**config.mk**
```make
export PLATFORM = asap7
export DESIGN_NAME = ram_line_arbiter
export DESIGN_NICKNAME = d
export VERILOG_FILES = /design/src/rtl/ram_line_arbiter.sv
export SDC_FILE = /design/constraint.sdc
export NUM_CORES = 1
export LEC_CHECK = 0
export BUFFER_PORTS_ARGS = -buffer_cell BUFx4_ASAP7_75t_R
export CAP_MARGIN = 20
export CORE_AREA = 1 1 23.8 24
export CORNER = BC
export CTS_CLUSTER_DIAMETER = 25
export DETAILED_ROUTE_END_ITERATION = 7
export DIE_AREA = 0 0 24.8 25
export HOLD_SLACK_MARGIN = 3.0
export SLEW_MARGIN = 20
export SYNTH_ARGS = -nofsm -noshare
export SYNTH_HDL_FRONTEND = slang
export SYNTH_SLANG_ARGS = --single-unit
```
**constraint.sdc**
```tcl
# times in ps, capacitances in fF
create_clock -name clk_i -period 280 [get_ports clk_i]
set_clock_uncertainty 5 [all_clocks]
set_input_delay 28 -clock clk_i [delete_from_list [all_inputs] [get_ports clk_i]]
set_output_delay 28 -clock clk_i [all_outputs]
set_load 3 [all_outputs]
```
**src/rtl/ram_line_arbiter.sv**
```systemverilog
// ram_line_arbiter
// Two-requester arbiter/sequencer in front of the single-port, line-wide main
// BRAM. Port I is the instruction-cache refill path (read only). Port D is the
// data-cache refill/writeback path (read or byte-strobed write). One RAM
// operation is in flight at a time. The RAM's registered 1-cycle read latency
// is absorbed here, and a line-wide response is returned with a valid/ready
// handshake. While prog_mode_i is high, no new grant is issued.
//
// Build option: define RAM_ARB_PERF_EN to add saturating performance counters
// (perf_i_grants_o, perf_d_grants_o, perf_conflict_o). Without the macro those
// ports and their logic are absent.
module ram_line_arbiter #(
    parameter int CACHE_LINE_WIDTH = 128,
    parameter int RAM_DEPTH        = 32768,
    parameter int ADDR_W           = $clog2(RAM_DEPTH)
) (
    input  logic                          clk_i,
    input  logic                          rst_ni,
    input  logic                          prog_mode_i,
    // I port (read only)
    input  logic                          i_req_valid_i,
    output logic                          i_req_ready_o,
    input  logic [ADDR_W-1:0]             i_req_addr_i,
    output logic                          i_rsp_valid_o,
    input  logic                          i_rsp_ready_i,
    output logic [CACHE_LINE_WIDTH-1:0]   i_rsp_data_o,
    // D port (read or strobed write)
    input  logic                          d_req_valid_i,
    output logic                          d_req_ready_o,
    input  logic                          d_req_we_i,
    input  logic [ADDR_W-1:0]             d_req_addr_i,
    input  logic [CACHE_LINE_WIDTH-1:0]   d_req_wdata_i,
    input  logic [CACHE_LINE_WIDTH/8-1:0] d_req_wstrb_i,
    output logic                          d_rsp_valid_o,
    input  logic                          d_rsp_ready_i,
    output logic [CACHE_LINE_WIDTH-1:0]   d_rsp_data_o,
    // RAM side
    output logic [ADDR_W-1:0]             ram_addr_o,
    output logic [CACHE_LINE_WIDTH-1:0]   ram_wdata_o,
    output logic [CACHE_LINE_WIDTH/8-1:0] ram_wstrb_o,
    output logic                          ram_rd_en_o,
    input  logic [CACHE_LINE_WIDTH-1:0]   ram_rdata_i
`ifdef RAM_ARB_PERF_EN
    ,
    output logic [31:0]                   perf_i_grants_o,
    output logic [31:0]                   perf_d_grants_o,
    output logic [31:0]                   perf_conflict_o
`endif
);

    localparam int STRB_W = CACHE_LINE_WIDTH / 8;

    // Port identifiers used for the round-robin pointer and the owner register.
    localparam logic PORT_I = 1'b0;
    localparam logic PORT_D = 1'b1;

    typedef enum logic [1:0] {
        IDLE    = 2'd0,
        RD_WAIT = 2'd1,
        RESP    = 2'd2
    } state_t;

    state_t                      state_q, state_d;
    // Port granted most recently. It selects the response owner while busy and
    // acts as the round-robin pointer in IDLE. Reset to D so the first tie goes
    // to I.
    logic                        grant_q, grant_d;
    logic [CACHE_LINE_WIDTH-1:0] rsp_data_q, rsp_data_d;

    logic grant_en;
    logic winner;
    logic grant_i;
    logic grant_d_port;
    logic grant_rd;
    logic grant_wr;
    logic rsp_active;
    logic rsp_ready_sel;

    // Winner selection: a lone requester wins, and a tie goes to the port that
    // was not granted last. The rst_ni term keeps every output at zero while
    // reset is held, even if requests are present.
    always_comb begin
        grant_en = 1'b0;
        winner   = PORT_I;
        if (rst_ni && (state_q == IDLE) && !prog_mode_i &&
            (i_req_valid_i || d_req_valid_i)) begin
            grant_en = 1'b1;
        end
        if (i_req_valid_i && d_req_valid_i) begin
            winner = ~grant_q;
        end else if (d_req_valid_i) begin
            winner = PORT_D;
        end else begin
            winner = PORT_I;
        end
    end

    assign grant_i      = grant_en && (winner == PORT_I);
    assign grant_d_port = grant_en && (winner == PORT_D);
    assign grant_wr     = grant_d_port && d_req_we_i;
    assign grant_rd     = grant_i || (grant_d_port && !d_req_we_i);

    // Request-side and RAM-side outputs are valid only in the grant cycle.
    always_comb begin
        i_req_ready_o = grant_i;
        d_req_ready_o = grant_d_port;
        ram_rd_en_o   = grant_rd;
        ram_addr_o    = '0;
        ram_wdata_o   = '0;
        ram_wstrb_o   = '0;
        if (grant_i) begin
            ram_addr_o = i_req_addr_i;
        end else if (grant_d_port) begin
            ram_addr_o = d_req_addr_i;
        end
        if (grant_wr) begin
            ram_wdata_o = d_req_wdata_i;
            ram_wstrb_o = d_req_wstrb_i;
        end
    end

    // Response side: only the owning port ever sees valid or data.
    always_comb begin
        rsp_active    = (state_q == RESP);
        i_rsp_valid_o = rsp_active && (grant_q == PORT_I);
        d_rsp_valid_o = rsp_active && (grant_q == PORT_D);
        i_rsp_data_o  = i_rsp_valid_o ? rsp_data_q : '0;
        d_rsp_data_o  = d_rsp_valid_o ? rsp_data_q : '0;
        rsp_ready_sel = (grant_q == PORT_I) ? i_rsp_ready_i : d_rsp_ready_i;
    end

    // Next-state logic. Leaving RESP always goes through IDLE, so there is
    // never a grant in the handshake cycle.
    always_comb begin
        state_d    = state_q;
        grant_d    = grant_q;
        rsp_data_d = rsp_data_q;
        unique case (state_q)
            IDLE: begin
                if (grant_en) begin
                    grant_d = winner;
                    if (grant_wr) begin
                        rsp_data_d = '0;
                        state_d    = RESP;
                    end else begin
                        state_d = RD_WAIT;
                    end
                end
            end
            RD_WAIT: begin
                // RAM data registered from the grant-cycle read is valid now.
                rsp_data_d = ram_rdata_i;
                state_d    = RESP;
            end
            RESP: begin
                if (rsp_ready_sel) begin
                    state_d = IDLE;
                end
            end
            default: begin
                state_d = IDLE;
            end
        endcase
    end

    // State, owner and response-holding registers. An asynchronous reset drops
    // any pending response.
    always_ff @(posedge clk_i or negedge rst_ni) begin
        if (!rst_ni) begin
            state_q    <= IDLE;
            grant_q    <= PORT_D;
            rsp_data_q <= '0;
        end else begin
            state_q    <= state_d;
            grant_q    <= grant_d;
            rsp_data_q <= rsp_data_d;
        end
    end

`ifdef RAM_ARB_PERF_EN
    logic [31:0] perf_i_q, perf_d_q, perf_conf_q;
    logic [31:0] perf_i_d, perf_d_d, perf_conf_d;
    logic        lost_cycle;

    // A cycle is lost when both ports want the RAM but no grant is possible.
    assign lost_cycle = i_req_valid_i && d_req_valid_i &&
                        !((state_q == IDLE) && !prog_mode_i);

    // Saturating increments: the counters stick at all-ones instead of
    // wrapping.
    always_comb begin
        perf_i_d    = perf_i_q;
        perf_d_d    = perf_d_q;
        perf_conf_d = perf_conf_q;
        if (grant_i && (perf_i_q != 32'hFFFF_FFFF)) begin
            perf_i_d = perf_i_q + 32'd1;
        end
        if (grant_d_port && (perf_d_q != 32'hFFFF_FFFF)) begin
            perf_d_d = perf_d_q + 32'd1;
        end
        if (lost_cycle && (perf_conf_q != 32'hFFFF_FFFF)) begin
            perf_conf_d = perf_conf_q + 32'd1;
        end
    end

    // Counter registers, cleared by reset.
    always_ff @(posedge clk_i or negedge rst_ni) begin
        if (!rst_ni) begin
            perf_i_q    <= '0;
            perf_d_q    <= '0;
            perf_conf_q <= '0;
        end else begin
            perf_i_q    <= perf_i_d;
            perf_d_q    <= perf_d_d;
            perf_conf_q <= perf_conf_d;
        end
    end

    assign perf_i_grants_o = perf_i_q;
    assign perf_d_grants_o = perf_d_q;
    assign perf_conflict_o = perf_conf_q;
`endif

    // Byte strobes cover the whole line. This width is used only by the ports.
    logic [STRB_W-1:0] unused_strb_w;
    assign unused_strb_w = '0;

endmodule

```
**asap7_excerpts/config.mk**
```make
# From asap7/config.mk (excerpt)
# A value set with ?= is a default, which the design's own settings replace.
export DONT_USE_CELLS          = *x1p*_ASAP7* *xp*_ASAP7*
export DONT_USE_CELLS          += SDF* ICG*
export MIN_ROUTING_LAYER       ?= M2
export MIN_CLK_ROUTING_LAYER   ?= M4
export MAX_ROUTING_LAYER       ?= M7
```
**asap7_excerpts/tech.lef**
```lef
# From asap7/lef/asap7_tech_1x_201209.lef (excerpt)
LAYER M1
  TYPE ROUTING ;
  DIRECTION VERTICAL ;
  PITCH 0.036 ;
  WIDTH 0.018 ;
END M1
LAYER M2
  TYPE ROUTING ;
  DIRECTION HORIZONTAL ;
  WIDTH 0.018 ;
  PITCH 0.045 0.036 ;
END M2
LAYER M3
  TYPE ROUTING ;
  DIRECTION VERTICAL ;
  PITCH 0.036 ;
  WIDTH 0.018 ;
END M3
LAYER M4
  TYPE ROUTING ;
  DIRECTION HORIZONTAL ;
  PITCH 0.048 ;
  WIDTH 0.024 ;
END M4
LAYER M5
  TYPE ROUTING ;
  DIRECTION VERTICAL ;
  PITCH 0.048 ;
  WIDTH 0.024 ;
END M5
LAYER M6
  TYPE ROUTING ;
  DIRECTION HORIZONTAL ;
  PITCH 0.064 ;
  WIDTH 0.032 ;
END M6
LAYER M7
  TYPE ROUTING ;
  DIRECTION VERTICAL ;
  PITCH 0.064 ;
  WIDTH 0.032 ;
  TYPE ROUTING ;
  DIRECTION VERTICAL ;
END M7
# From asap7/lef/asap7sc7p5t_28_R_1x_220121a.lef (excerpt)
SITE asap7sc7p5t
  CLASS CORE ;
  SIZE 0.054 BY 0.270 ;
END asap7sc7p5t
```
**asap7_excerpts/setRC.tcl**
```tcl
# From asap7/setRC.tcl (excerpt)
# kohm/um and fF/um, for estimates until the routed wires are extracted.
set_layer_rc -layer M2 -resistance 4.62311E-02 -capacitance 1.84542E-01
set_layer_rc -layer M3 -resistance 3.63251E-02 -capacitance 1.53955E-01
set_layer_rc -layer M4 -resistance 2.03083E-02 -capacitance 1.89434E-01
set_layer_rc -layer M5 -resistance 1.93005E-02 -capacitance 1.71593E-01
set_layer_rc -layer M6 -resistance 1.18619E-02 -capacitance 1.76146E-01
set_layer_rc -layer M7 -resistance 1.25311E-02 -capacitance 1.47030E-01
set_wire_rc -signal -resistance 3.23151E-02 -capacitance 1.73323E-01
set_wire_rc -clock -resistance 5.13971E-02 -capacitance 1.44549E-01
```
**asap7_excerpts/cells.lib**
```liberty
/* Parts of the Liberty data used for synthesis and timing (excerpt, values as in the source).
   Cells: for some kinds of gate, the type with the most total area after synthesis of run 1. It
   also covers part of the worst setup path after synthesis of run 1. Some of that path's arcs have
   their delay table, with only the index points near the path's slews and loads. Units and nominal
   conditions, the same in each file, are given once. Everything else is left out. */
/* asap7/lib/NLDM/asap7sc7p5t_AO_RVT_FF_nldm_211120.lib.gz */
library (asap7sc7p5t_AO_RVT_FF_nldm_211120) {
  delay_model : table_lookup;
  capacitive_load_unit (1,ff);
  leakage_power_unit : "1pW";
  time_unit : "1ps";
  voltage_unit : "1V";
  nom_temperature : 0;
  nom_voltage : 0.77;
  operating_conditions (PVT_0P77V_0C) {
    process : 1;
    temperature : 0;
    voltage : 0.77;
  }
  cell (AO32x1_ASAP7_75t_R) {
    area : 0.11664;
    leakage_power () {
      value : 81.0493;
    }
    pin (Y) {
      direction : output;
      function : "(A1 * A2 * A3) + (B1 * B2)";
      max_capacitance : 46.08;
    }
    pin (A1) {
      direction : input;
      capacitance : 0.555933;
    }
    pin (A2) {
      direction : input;
      capacitance : 0.469737;
    }
    pin (A3) {
      direction : input;
      capacitance : 0.517448;
    }
    pin (B1) {
      direction : input;
      capacitance : 0.485909;
    }
    pin (B2) {
      direction : input;
      capacitance : 0.443089;
    }
  }
}
/* asap7/lib/NLDM/asap7sc7p5t_INVBUF_RVT_FF_nldm_220122.lib.gz */
library (asap7sc7p5t_INVBUF_RVT_FF_nldm_211120) {
  lu_table_template (delay_template_7x7_x1) {
    variable_1 : input_net_transition;
    variable_2 : total_output_net_capacitance;
  }
  cell (BUFx6f_ASAP7_75t_R) {
    area : 0.1458;
    pin (Y) {
      direction : output;
      function : "A";
      max_capacitance : 184.32;
      timing () {
        related_pin : "A";
        timing_sense : positive_unate;
        timing_type : combinational;
        cell_rise (delay_template_7x7_x1) {
          index_1 ("5, 10, 20");
          index_2 ("2.88, 5.76, 11.52");
          values ( \
            "11.1796, 12.8783, 15.8158", \
            "12.7552, 14.4453, 17.3573", \
            "15.2904, 17.0001, 19.9247" \
          );
        }
      }
    }
    pin (A) {
      direction : input;
      capacitance : 1.33316;
    }
  }
}
/* asap7/lib/NLDM/asap7sc7p5t_OA_RVT_FF_nldm_211120.lib.gz */
library (asap7sc7p5t_OA_RVT_FF_nldm_211120) {
  lu_table_template (delay_template_7x7_x1) {
    variable_1 : input_net_transition;
    variable_2 : total_output_net_capacitance;
  }
  cell (OA21x2_ASAP7_75t_R) {
    area : 0.10206;
    pin (Y) {
      direction : output;
      function : "(A1 * B) + (A2 * B)";
      max_capacitance : 92.16;
      timing () {
        related_pin : "A1";
        timing_sense : positive_unate;
        timing_type : combinational;
        cell_rise (delay_template_7x7_x1) {
          index_1 ("5, 10");
          index_2 ("1.44, 2.88");
          values ( \
            "15.7801, 18.3333", \
            "17.2546, 19.8084" \
          );
        }
      }
    }
    pin (A1) {
      direction : input;
      capacitance : 0.618357;
    }
    pin (A2) {
      direction : input;
      capacitance : 0.64849;
    }
    pin (B) {
      direction : input;
      capacitance : 0.636321;
    }
  }
}
/* asap7/lib/NLDM/asap7sc7p5t_SIMPLE_RVT_FF_nldm_211120.lib.gz */
library (asap7sc7p5t_SIMPLE_RVT_FF_nldm_250407) {
  lu_table_template (delay_template_7x7) {
    variable_1 : input_net_transition;
    variable_2 : total_output_net_capacitance;
  }
  cell (AND3x1_ASAP7_75t_R) {
    area : 0.08748;
    pin (Y) {
      direction : output;
      function : "(A * B * C)";
      max_capacitance : 46.08;
      timing () {
        related_pin : "C";
        timing_sense : positive_unate;
        timing_type : combinational;
        cell_rise (delay_template_7x7) {
          index_1 ("5, 10, 20");
          index_2 ("0.72, 1.44");
          values ( \
            "17.1344, 19.7394", \
            "17.804, 20.4043", \
            "19.0026, 21.6116" \
          );
        }
      }
    }
    pin (A) {
      direction : input;
      capacitance : 0.653322;
    }
    pin (B) {
      direction : input;
      capacitance : 0.612447;
    }
    pin (C) {
      direction : input;
      capacitance : 0.645417;
    }
  }
  cell (NOR2x1_ASAP7_75t_R) {
    area : 0.08748;
    cell_leakage_power : 45.8729;
    leakage_power () {
      value : 45.8729;
    }
    pin (Y) {
      direction : output;
      function : "(!A * !B)";
      max_capacitance : 46.08;
    }
    pin (A) {
      direction : input;
      capacitance : 1.08944;
    }
    pin (B) {
      direction : input;
      capacitance : 1.10419;
    }
  }
}
/* asap7/lib/NLDM/asap7sc7p5t_SEQ_RVT_FF_nldm_220123.lib */
library (asap7sc7p5t_SEQ_RVT_FF_nldm_220123) {
  lu_table_template (delay_template_7x7) {
    variable_1 : input_net_transition;
    variable_2 : total_output_net_capacitance;
  }
  cell (DFFASRHQNx1_ASAP7_75t_R) {
    area : 0.37908;
    leakage_power () {
      value : 190.671;
    }
    pin (QN) {
      direction : output;
      function : "IQN";
      max_capacitance : 46.08;
      timing () {
        related_pin : "CLK";
        timing_sense : non_unate;
        timing_type : rising_edge;
        cell_rise (delay_template_7x7) {
          index_1 ("5, 10");
          index_2 ("0.72, 1.44");
          values ( \
            "36.9439, 40.4758", \
            "38.459, 42.001" \
          );
        }
      }
    }
    pin (CLK) {
      direction : input;
      capacitance : 0.503152;
    }
    pin (D) {
      direction : input;
      capacitance : 0.623429;
    }
    pin (RESETN) {
      direction : input;
      capacitance : 0.802909;
    }
    pin (SETN) {
      direction : input;
      capacitance : 1.16446;
    }
    ff (IQN,IQNN) {
      clear : "!SETN";
      clocked_on : "CLK";
      next_state : "!D";
      preset : "!RESETN";
    }
  }
}
```
## The excerpt's cells in the synthesized netlist of run 1

Instances and area:

| library cell | number | area of all instances (um^2) |
|---|---|---|
| DFFASRHQNx1 | 131 | 49.659 |
| NOR2x1 | 386 | 33.767 |
| AO32x1 | 128 | 14.930 |
| BUFx6f | 14 | 2.041 |
| OA21x2 | 18 | 1.837 |
| AND3x1 | 1 | 0.087 |
| types not in the excerpt (16) | 289 | 27.935 |
| all cells | 967 | 130.258 |

## Slew, load and delay along the worst setup path after synthesis of run 1

No wires, ideal clock.

| launch | value |
|---|---|
| kind | reg-to-output |
| clock arrival at the launching flip-flop | 0.0 ps |

Arcs:

| library cell | timing arc | edges | input transition (ps) | fanout | load capacitance (fF) | cell delay (ps) | output arrival (ps) |
|---|---|---|---|---|---|---|---|
| DFFASRHQNx1 | CLK -> QN | rise -> rise | 0.0 | 1 | 1.33 | 38.4 | 38.4 |
| BUFx6f | A -> Y | rise -> rise | 17.7 | 7 | 6.25 | 16.7 | 55.1 |
| OA21x2 | A1 -> Y | rise -> rise | 9.9 | 1 | 1.33 | 17.0 | 72.1 |
| BUFx6f | A -> Y | rise -> rise | 8.4 | 9 | 6.01 | 14.1 | 86.2 |
| AND3x1 | C -> Y | rise -> rise | 9.4 | 1 | 1.33 | 19.9 | 106.1 |
| BUFx6f | A -> Y | rise -> rise | 12.8 | 10 | 7.80 | 16.2 | 122.3 |
| BUFx12f | A -> Y | rise -> rise | 11.3 | 10 | 15.97 | 16.7 | 139.0 |
| BUFx12f | A -> Y | rise -> rise | 13.0 | 10 | 10.85 | 15.7 | 154.7 |
| AND2x4 | B -> Y | rise -> rise | 10.1 | 1 | 3.00 | 15.6 | 170.4 |

| at the end point | value |
|---|---|
| arrival time | 170.4 ps |
| required time | 247.0 ps |
| setup slack | 76.6 ps |

==> results of run 1 <==
-- worst min-delay path by stage --
stage	from	cells past startpoint	endpoint
3_3_place_gp	ram_rdata_i[6]	2	rsp_data_q[6]
5_1_grt	ram_rdata_i[68]	4	rsp_data_q[68]
4_1_cts	ram_rdata_i[107]	4	rsp_data_q[107]
3_5_place_dp	ram_rdata_i[29]	2	rsp_data_q[29]
6_report	ram_rdata_i[68]	4	rsp_data_q[68]
2_1_floorplan	rst_ni	0	grant_q
-- kinds of logic (layout without fill, tap and decap cells) --
group,after synthesis,in the layout,synth area share
simple gates,573,575,0.408
compound gates,148,148,0.131
flops,131,131,0.381
buf+inv,114,1193,0.0798
other cells,1,131,0.000336
-- layout by cell type (no fill, tap or decap) --
cell type     instances
BUFx12f              34
BUFx12                6
OA211x2               1
BUFx2               322
OR3x2                 1
NAND3x2               1
DFFASRHQNx1         131
AO32x1              128
AND5x2                1
BUFx16f              18
INVx5                 3
CKINVDCx5p33          2
BUFx4               591
BUFx3                26
AND3x4                2
BUFx10                1
CKINVDCx6p67          1
AND4x2                1
INVx3                 2
NOR2x1              366
NOR2x2               20
NAND2x2               1
AND2x4               99
TIEHIx1             131
BUFx6f              132
OR2x2                 2
OA21x2               18
INVx1                 6
INVx4                 2
OAI21x1               1
OR3x4                 1
NAND2x1               1
BUFx8                 2
AND2x2               78
OR3x1                 1
BUFx4f               45
-- worst max-delay path, delay by kind of cell (launching register included) --
| kind | cells | cell delay, ps |
|---|---|---|
| buffers and inverters | 4 | 76 |
| AND/OR/NAND/NOR | 2 | 51 |
| flip-flops | 1 | 49 |
-- power groups by stage --
stage,clock (uW),combinational [uW],sequential [uW]
after global placement,0,1870,1740
after global routing,1140,2490,1780
after CTS,1110,2170,1730
after detailed placement,0,1880,1740
final,1090,2400,1760
after floorplan,0,1290,1650
-- timing repair --
item / in CTS / in global routing
setup buffers: 10 / 19
pin swaps: 10 / 66
endpoints found under the setup margin: 416 / 406
gates cloned: 6 / 31
resized for setup: 76 / 379
hold buffers: 297 / 24
hold endpoints to repair: 129 / 47
-- flip-flops by register name, indices dropped and copies added, names as in the netlist --
register    count
state_q         2
grant_q         1
rsp_data_q    128
-- metal layers --
metal | vias to the layer above | routed length [microns] | track usage
M1 | 5479 | - | -
M2 | 7822 | 2050 | 0.214
M3 | 1342 | 2710 | 0.197
M4 | 401 | 869 | 0.0682
M5 | 0 | 429 | 0.0510
M6 | 0 | 0 | 0
M7 | - | 0 | 0
-- stage by stage --
step | total power, uW | setup TNS, ps
6_report | 5250 | -593
5_1_grt | 5400 | -3894
4_1_cts | 5000 | -24.1
3_5_place_dp | 3630 | 0
3_3_place_gp | 3610 | 0
2_1_floorplan | 2930 | 0
-- cell type report --
class	count	share of cell area
Clock buffer	23	0.0254
Clock inverter	9	0.00585
Inverter	7	0.00127
Multi-Input combinational cell	723	0.284
Sequential cell	131	0.188
Tap cell	168	0.0185
Tie cell	131	0.0217
Timing Repair Buffer	1154	0.456
==> results.sh, run 1 <==
export IMPL_status="complete, but fails checks"
export IMPL_violations="setup timing"
export IMPL_synthTopCellsByCount="NOR2x1, DFFASRHQNx1, AO32x1"
export IMPL_instances_no_fill=2346
export IMPL_critPathSlowestCell="DFFASRHQNx1"
export IMPL_cts_tree="done"
export IMPL_pre_cts_slack_ps=33.9
export IMPL_place_inst=1926
export IMPL_seq_area_sq_um=49.7
export IMPL_whs_ps=4.96
export IMPL_setup_worst_path_start="state_q[1]"
export IMPL_slew_violations=0
export IMPL_drt_iter0_markers=280
export IMPL_ys_warn_count=1
export IMPL_route_detailed_drc=0
export IMPL_fill_cells=2527
export IMPL_fmax_mhz=3460
export IMPL_p_leak_uw=0.187
export IMPL_p_clk_frac=0.208
export IMPL_yosysTopAreaCell="DFFASRHQNx1"
export IMPL_core_sq_um=516
export IMPL_rsz0062_at_grt="true"
export IMPL_worstSkewPairLatency_ps=68
export IMPL_start_util=0.253
export IMPL_grt_pass1_wl_mm=8.22
export IMPL_crit_path_end_kind="primary output"
export IMPL_worstPathCellList="BUFx10 -> OR3x4 -> BUFx12f -> BUFx12f -> NOR2x1 -> BUFx4f"
export IMPL_p_int_uw=3270
export IMPL_reg2reg_depth=6
export IMPL_synth_most_common_cell="NOR2x1"
export IMPL_multi_input_area_sq_um=75.0
export IMPL_die_w_microns=24.8
export IMPL_r2r_start="state_q[1]"
export IMPL_worst_slew_pin_transition_ps=200
export IMPL_netlist_area_sq_um=130
export IMPL_nets=2475
export IMPL_ant_nets=0
export IMPL_max_stage_delay_ps=49
export IMPL_synth_area_top_cells="DFFASRHQNx1, NOR2x1, AO32x1"
export IMPL_cp_data_required_time_ps=247
export IMPL_wire_per_inst_microns=2.58
export IMPL_holdCritPathClass="input pin to flip-flop"
export IMPL_vias_per_cell=6.41
export IMPL_die_h_microns=25
export IMPL_grt_pass1_vias=13952
export IMPL_numCtsBuffers=17
export IMPL_ioPinCount=730
export IMPL_clkTransAtPathRegs_ps=11
export IMPL_ys_seq_area_frac=0.381
export IMPL_place_area_sq_um=210
export IMPL_p_switching_uw=1970
export IMPL_synthCells=967
export IMPL_cap_violations=0
export IMPL_drive_gt1_frac=0.649
export IMPL_arrival_ps=256
export IMPL_setup_slack_ps=-8.65
export IMPL_num_rows=84
export IMPL_pwr_share_comb=0.457
export IMPL_crit_path_frequent_cell="BUFx12f"
export IMPL_fin_area_sq_um=264
export IMPL_p_sw_frac=0.376
export IMPL_powerDensity_mw_per_mm2=19800
export IMPL_hold_viol=0
export IMPL_synthArstFlopShare=1.00
export IMPL_postSynthRegisterBits=131
export IMPL_cp_endpoint="d_rsp_data_o[105]"
export IMPL_setup_violations=176
export IMPL_die_area_sq_um=620
export IMPL_syn2layout_area_growth_pct=103
export IMPL_ys_types=22
export IMPL_cts_root_buf="BUFx8"
export IMPL_drt_total_wl_mm=6.06
export IMPL_max_slew_margin=0.374
export IMPL_crit_fanout=7
export IMPL_rr_endpoint="rsp_data_q[63]"
export IMPL_vias=15044
export IMPL_seqPwrFrac=0.335
export IMPL_yosys_most_used_dff="DFFASRHQNx1"
export IMPL_r2r_setup_slack_ps=5
export IMPL_period_minus_slack_ps=289
export IMPL_drtPass1Iterations=4
export IMPL_syn_area_per_cell_sq_um=0.135
export IMPL_post_route_period_util=1.03
export IMPL_io_buffer_count=729
export IMPL_grt_max_degree=132
export IMPL_grt_usage=0.107
export IMPL_cp_start_kind="flip-flop"
export IMPL_gp_congestion=0.662
export IMPL_cts_path_max_buffers=2
export IMPL_place_detailed_hpwl_mm=4.36
export IMPL_max_vdd_ir_drop_mv=6.65
export IMPL_htreeDepth=4
export IMPL_cts_sinks=131
export IMPL_fin_util=0.513
export IMPL_grt_overflow=0
export IMPL_antenna_cells=0
export IMPL_synth_top_area_share=0.381
export IMPL_crit_type="flip-flop to primary output"
No activity file was read; power rests on OpenSTA's default activity.
==> run 2, diff against run 1 <==
--- a/config.mk
+++ b/config.mk
@@ -7,5 +7,5 @@
 export LEC_CHECK = 0
 export BUFFER_PORTS_ARGS = -buffer_cell BUFx4_ASAP7_75t_R
-export CAP_MARGIN = 20
+export CAP_MARGIN = 10
 export CORE_AREA = 1 1 23.8 24
 export CORNER = BC
@@ -13,4 +13,5 @@
 export DETAILED_ROUTE_END_ITERATION = 7
 export DIE_AREA = 0 0 24.8 25
+export GPL_ROUTABILITY_DRIVEN = 0
 export HOLD_SLACK_MARGIN = 3.0
 export SLEW_MARGIN = 20
==> constraint.sdc (replaced) <==
# times in ps, capacitances in fF
create_clock -name clk_i -period 280 [get_ports clk_i]
set_clock_uncertainty 5 [all_clocks]
set_input_delay 42 -clock clk_i [delete_from_list [all_inputs] [get_ports clk_i]]
set_output_delay 42 -clock clk_i [all_outputs]
set_load 3 [all_outputs]
==> run 2 against run 1 <==
Net effect:
- the flow still finishes with violations (setup timing)
- wire length down 4.5%
- combinational power decreased by 9.6%
- sequential share of layout area grew 1.8 points
- final cell count shrank 7.5%
- global-route usage decreased by 0.053 points
- design area is 8.5% lower
- clock-buffer cell count fell by 1
- fmax decreased by 6.7%
- sequential cell count did not move
- critical path depth fell by 1
- setup slack worse by 21 ps
- register-to-register slack better by 10 ps
==> results.sh, run 2 (same netlist as run 1, synthesis figures left out) <==
export IMPL_die_w_microns=24.8
export IMPL_p_sw_frac=0.382
export IMPL_instances_no_fill=2169
export IMPL_setup_slack_ps=-29.5
export IMPL_arrival_ps=263
export IMPL_max_slew_margin=0.316
export IMPL_powerDensity_mw_per_mm2=20300
export IMPL_place_inst=1936
export IMPL_seqPwrFrac=0.354
export IMPL_core_sq_um=516
export IMPL_post_route_period_util=1.11
export IMPL_holdCritPathClass="input pin to flip-flop"
export IMPL_die_area_sq_um=620
export IMPL_cap_violations=0
export IMPL_cts_path_max_buffers=2
export IMPL_grt_max_degree=92
export IMPL_drt_total_wl_mm=5.79
export IMPL_max_vdd_ir_drop_mv=6.76
export IMPL_crit_fanout=32
export IMPL_drive_gt1_frac=0.614
export IMPL_largest_reg_flops=128
export IMPL_tns_ps=-7573
export IMPL_antenna_cells=0
export IMPL_clkTransAtPathRegs_ps=10
export IMPL_num_rows=84
export IMPL_crit_path_end_kind="primary output"
export IMPL_cts_tree="done"
export IMPL_cp_data_required_time_ps=233
export IMPL_start_util=0.253
export IMPL_numCtsBuffers=17
export IMPL_status="complete, but fails checks"
export IMPL_grt_overflow=0
export IMPL_vias=14110
export IMPL_slew_violations=0
export IMPL_violations="setup timing"
export IMPL_final_cell_mix="BUFx4, NOR2x1, BUFx2"
export IMPL_route_detailed_drc=0
export IMPL_drt_iter0_markers=297
export IMPL_die_h_microns=25
export IMPL_pwr_share_comb=0.441
export IMPL_drtPass1Iterations=4
export IMPL_grt_pass1_wl_mm=8.10
export IMPL_grt_usage=0.107
export IMPL_cp_start_kind="flip-flop"
export IMPL_place_area_sq_um=211
export IMPL_io_buffer_count=729
export IMPL_p_int_uw=3040
export IMPL_largest_register="rsp_data_q"
export IMPL_p_clk_frac=0.205
export IMPL_worst_slew_pin_transition_ps=219
export IMPL_wire_per_inst_microns=2.67
export IMPL_p_switching_uw=1880
export IMPL_cts_sinks=131
export IMPL_htreeDepth=4
export IMPL_hold_viol=0
export IMPL_ioPinCount=730
export IMPL_period_minus_slack_ps=310
export IMPL_grt_pass1_vias=13218
export IMPL_layout_commonest_cell="BUFx4"
export IMPL_syn2layout_area_growth_pct=85.7
export IMPL_ant_nets=0
export IMPL_vias_per_cell=6.51
export IMPL_place_detailed_hpwl_mm=4.41
export IMPL_setup_violations=420
export IMPL_cts_root_buf="BUFx8"
export IMPL_worstSkewPairLatency_ps=72
export IMPL_rsz0062_at_grt="true"
export IMPL_fin_area_sq_um=242
export IMPL_reg_top3="rsp_data_q x128, state_q x2, grant_q x1"
export IMPL_p_leak_uw=0.163
export IMPL_pre_cts_slack_ps=19.1
export IMPL_whs_ps=4.01
export IMPL_crit_type="flip-flop to primary output"
export IMPL_fmax_mhz=3230
export IMPL_nets=2299
==> run 2: power groups by stage <==
stage	logic, uW	registers, uW	clock network, uW
final	2170	1740	1010
after global routing	2260	1770	1050
after CTS	2080	1730	1020
after detailed placement	1910	1740	0
after global placement	1900	1740	0
after floorplan	1290	1650	0
==> run 2: routing by layer <==
metal / up-vias / track usage / wire length [microns]
M1: 5130 / - / -
M2: 7275 / 0.214 / 1970
M3: 1313 / 0.198 / 2580
M4: 382 / 0.0676 / 814
M5: 8 / 0.0481 / 427
M6: 2 / 0 / 0
M7: - / 0 / 0
==> run 2: metrics by stage <==
step | power, uW | utilization
final | 4920 | 0.469
after global routing | 5070 | 0.469
after CTS | 4820 | 0.452
after detailed placement | 3650 | 0.410
after global placement | 3640 | 0.410
after floorplan | 2930 | -
==> run 2: path summary, 6_finish.rpt <==
check                                start  slack, ps  depth (start not counted)               to
min in group asynchronous           rst_ni          8                          3       state_q[1]
hold / removal             ram_rdata_i[73]          4                          3   rsp_data_q[73]
max in group asynchronous           rst_ni        129                          4   rsp_data_q[85]
hold reg to reg             rsp_data_q[74]         54                          2   rsp_data_q[74]
setup reg to reg                state_q[1]         15                          7   rsp_data_q[62]
setup / recovery                state_q[1]        -30                          5  ram_wdata_o[69]
==> run 2: repair_timing <==
item	CTS	global route
hold buffers	128	33
cloned	10	6
hold endpoints to repair	128	34
setup endpoints to repair	410	420
setup buffers	18	6
pin swaps	6	13
resized for setup	71	149
==> run 2: worst max-delay path, cell delays in order, from the launching register on <==
cell and delay [ps]:
DFFASRHQNx1 57, AND4x2 34, AND3x4 30, BUFx12f 20, AND2x2 20, BUFx4 19
==> run 2: area by class of cell <==
class,instances,area [sq um]
fillers,2557,274
repair buffers,976,101
multi-input cells,725,72.8
flip-flops and latches,131,49.7
clock buffers,22,6.09
tie cells,131,5.73
well taps,168,4.90
clock inverters,9,1.06
inverters,7,0.321
==> run 3, diff against run 2 <==
GPL_ROUTABILITY_DRIVEN = default   (was 0)
GPL_TIMING_DRIVEN = 0   (was default)
HOLD_SLACK_MARGIN = 8.0   (was 3.0)
==> run 3 against run 2 <==
Net effect:
- critical path depth up 4
- sequential share of layout area down 2.1 points
- via count up 4.5%
- design area up 12%
- core utilization up 5.5 points
- setup slack better by 13 ps
- die area unchanged
- the run still ends with setup timing unresolved
==> results.sh, run 3 (same netlist as run 1, synthesis figures left out) <==
export IMPL_status="complete, but fails checks"
export IMPL_violations="setup timing"
export IMPL_crit_fanout=8
export IMPL_period_minus_slack_ps=296
export IMPL_seqPwrFrac=0.343
export IMPL_hold_viol=0
export IMPL_grt_overflow=0
export IMPL_drt_total_wl_mm=6.27
export IMPL_grt_max_degree=60
export IMPL_seq_area_sq_um=49.7
export IMPL_max_vdd_ir_drop_mv=6.61
export IMPL_fin_area_sq_um=270
export IMPL_layout_commonest_cell="BUFx4"
export IMPL_grt_usage=0.116
export IMPL_antenna_cells=0
export IMPL_critPathSlowestCell="DFFASRHQNx1"
export IMPL_num_rows=84
export IMPL_setup_violations=355
export IMPL_vias=14740
export IMPL_powerDensity_mw_per_mm2=19700
export IMPL_start_util=0.253
export IMPL_route_detailed_drc=0
export IMPL_whs_ps=11.9
export IMPL_cp_data_required_time_ps=233
export IMPL_drtPass1Iterations=4
export IMPL_drive_gt1_frac=0.669
export IMPL_worst_slew_pin_transition_ps=116
export IMPL_numCtsBuffers=17
export IMPL_p_leak_uw=0.204
export IMPL_vias_per_cell=6.45
export IMPL_nets=2416
export IMPL_die_area_sq_um=620
export IMPL_max_slew_margin=0.638
export IMPL_reg2reg_depth=9
export IMPL_clkTransAtPathRegs_ps=10
export IMPL_multi_input_area_sq_um=77.8
export IMPL_grt_pass1_wl_mm=8.74
export IMPL_drt_iter0_markers=230
export IMPL_place_detailed_hpwl_mm=4.78
export IMPL_die_h_microns=25
export IMPL_die_w_microns=24.8
export IMPL_post_route_period_util=1.06
export IMPL_gp_congestion=0.659
export IMPL_final_cell_mix="BUFx4, NOR2x1, BUFx2"
export IMPL_p_sw_frac=0.389
export IMPL_max_stage_delay_ps=38
export IMPL_largest_register="rsp_data_q"
export IMPL_reg_top3="rsp_data_q x128, state_q x2, grant_q x1"
export IMPL_core_sq_um=516
export IMPL_cts_tree="done"
export IMPL_fmax_mhz=3380
export IMPL_fill_cells=2494
export IMPL_worstSkewPairLatency_ps=58
export IMPL_crit_path_frequent_cell="BUFx6f"
export IMPL_p_clk_frac=0.193
export IMPL_wire_per_inst_microns=2.74
export IMPL_ioPinCount=730
export IMPL_place_area_sq_um=216
export IMPL_htreeDepth=4
export IMPL_crit_type="flip-flop to primary output"
export IMPL_grt_pass1_vias=14084
export IMPL_cts_sinks=131
export IMPL_pwr_share_comb=0.464
export IMPL_rsz0062_at_grt="true"
export IMPL_cp_start_kind="flip-flop"
export IMPL_arrival_ps=249
export IMPL_crit_path_end_kind="primary output"
export IMPL_setup_slack_ps=-16.3
export IMPL_ant_nets=0
export IMPL_cts_root_buf="BUFx8"
export IMPL_holdCritPathClass="input pin to flip-flop"
export IMPL_syn2layout_area_growth_pct=107
export IMPL_largest_reg_flops=128
export IMPL_slew_violations=0
export IMPL_cts_path_max_buffers=2
export IMPL_hold_depth=3
export IMPL_p_int_uw=3250
export IMPL_cap_violations=0
export IMPL_worstPathCellList="BUFx3 -> AND4x1 -> AND3x4 -> BUFx6f -> BUFx12f -> BUFx6f -> BUFx12f -> AND2x4 -> BUFx6f"
export IMPL_io_buffer_count=729
export IMPL_p_switching_uw=2070
-- run 3: cell types whose count changed in the layout (fill, tap and decap cells not counted), sizes merged --
cell and change:
BUF +122, OR3 -1, AND3 -3
-- run 3: through the flow --
| step | setup slack [ps] | total power, uW | std cells | TNS, ps | utilization |
|---|---|---|---|---|---|
| floorplan | 62.6 | 2930 | 1097 | 0 | - |
| global placement | -90.2 | 3660 | 1994 | -14837 | 0.417 |
| detailed placement | -33.6 | 3680 | 1996 | -3550 | 0.419 |
| CTS | -17.1 | 5120 | 2259 | -4312 | 0.497 |
| global route | -29.0 | 5470 | 2287 | -7615 | 0.524 |
| finish | -16.3 | 5310 | 2287 | -2511 | 0.524 |
-- run 3: power by group through the flow --
stage / logic, uW / registers (uW) / clock network (uW)
3_5_place_dp: 1950 / 1730 / 0
2_1_floorplan: 1290 / 1650 / 0
3_3_place_gp: 1930 / 1730 / 0
5_1_grt: 2560 / 1850 / 1070
6_report: 2470 / 1820 / 1030
4_1_cts: 2310 / 1770 / 1040
-- run 3: cell type report --
cell class / count / share of cell area
Tap cell: 168 / 0.0181
Inverter: 7 / 0.00119
Clock buffer: 23 / 0.0236
Buffer: 101 / 0.0536
Timing Repair Buffer: 996 / 0.407
Clock inverter: 9 / 0.00373
Multi-Input combinational cell: 721 / 0.288
Sequential cell: 131 / 0.184
Tie cell: 131 / 0.0212
-- run 3: critical path: cells and delay by family, from the launching register on --
family        cells  cell delay (ps)
buf+inv           6               84
flops             1               38
simple gates      3               63
-- run 3: final timing paths --
path                                 startpoint               to  slack [ps]
max in group asynchronous                rst_ni       state_q[1]         189
worst min-delay path            ram_rdata_i[80]   rsp_data_q[80]          12
worst max register to register       state_q[1]   rsp_data_q[16]          50
worst max-delay path                 state_q[1]  ram_wdata_o[11]         -16
worst min register to register   rsp_data_q[84]   rsp_data_q[84]          55
min in group asynchronous                rst_ni   rsp_data_q[28]          23
-- run 3: what timing repair did --
action / in CTS / in global routing
setup endpoints to repair: 393 / 405
hold buffers: 193 / 4
setup buffers: 19 / 21
cloned: 21 / 9
hold endpoints to repair: 160 / 4
pin swaps: 53 / 28
gates resized for setup: 472 / 296
-- run 3: layer usage --
layer | vias up | part of all wire | global-route usage | routed length [microns]
M7 | - | 0.0018 | 0.00191 | 11
M6 | 4 | 0.00032 | 0 | 2
M5 | 6 | 0.077 | 0.0543 | 484
M4 | 404 | 0.14 | 0.0723 | 873
M3 | 1383 | 0.44 | 0.215 | 2770
M2 | 7585 | 0.34 | 0.233 | 2130
M1 | 5358 | - | - | -
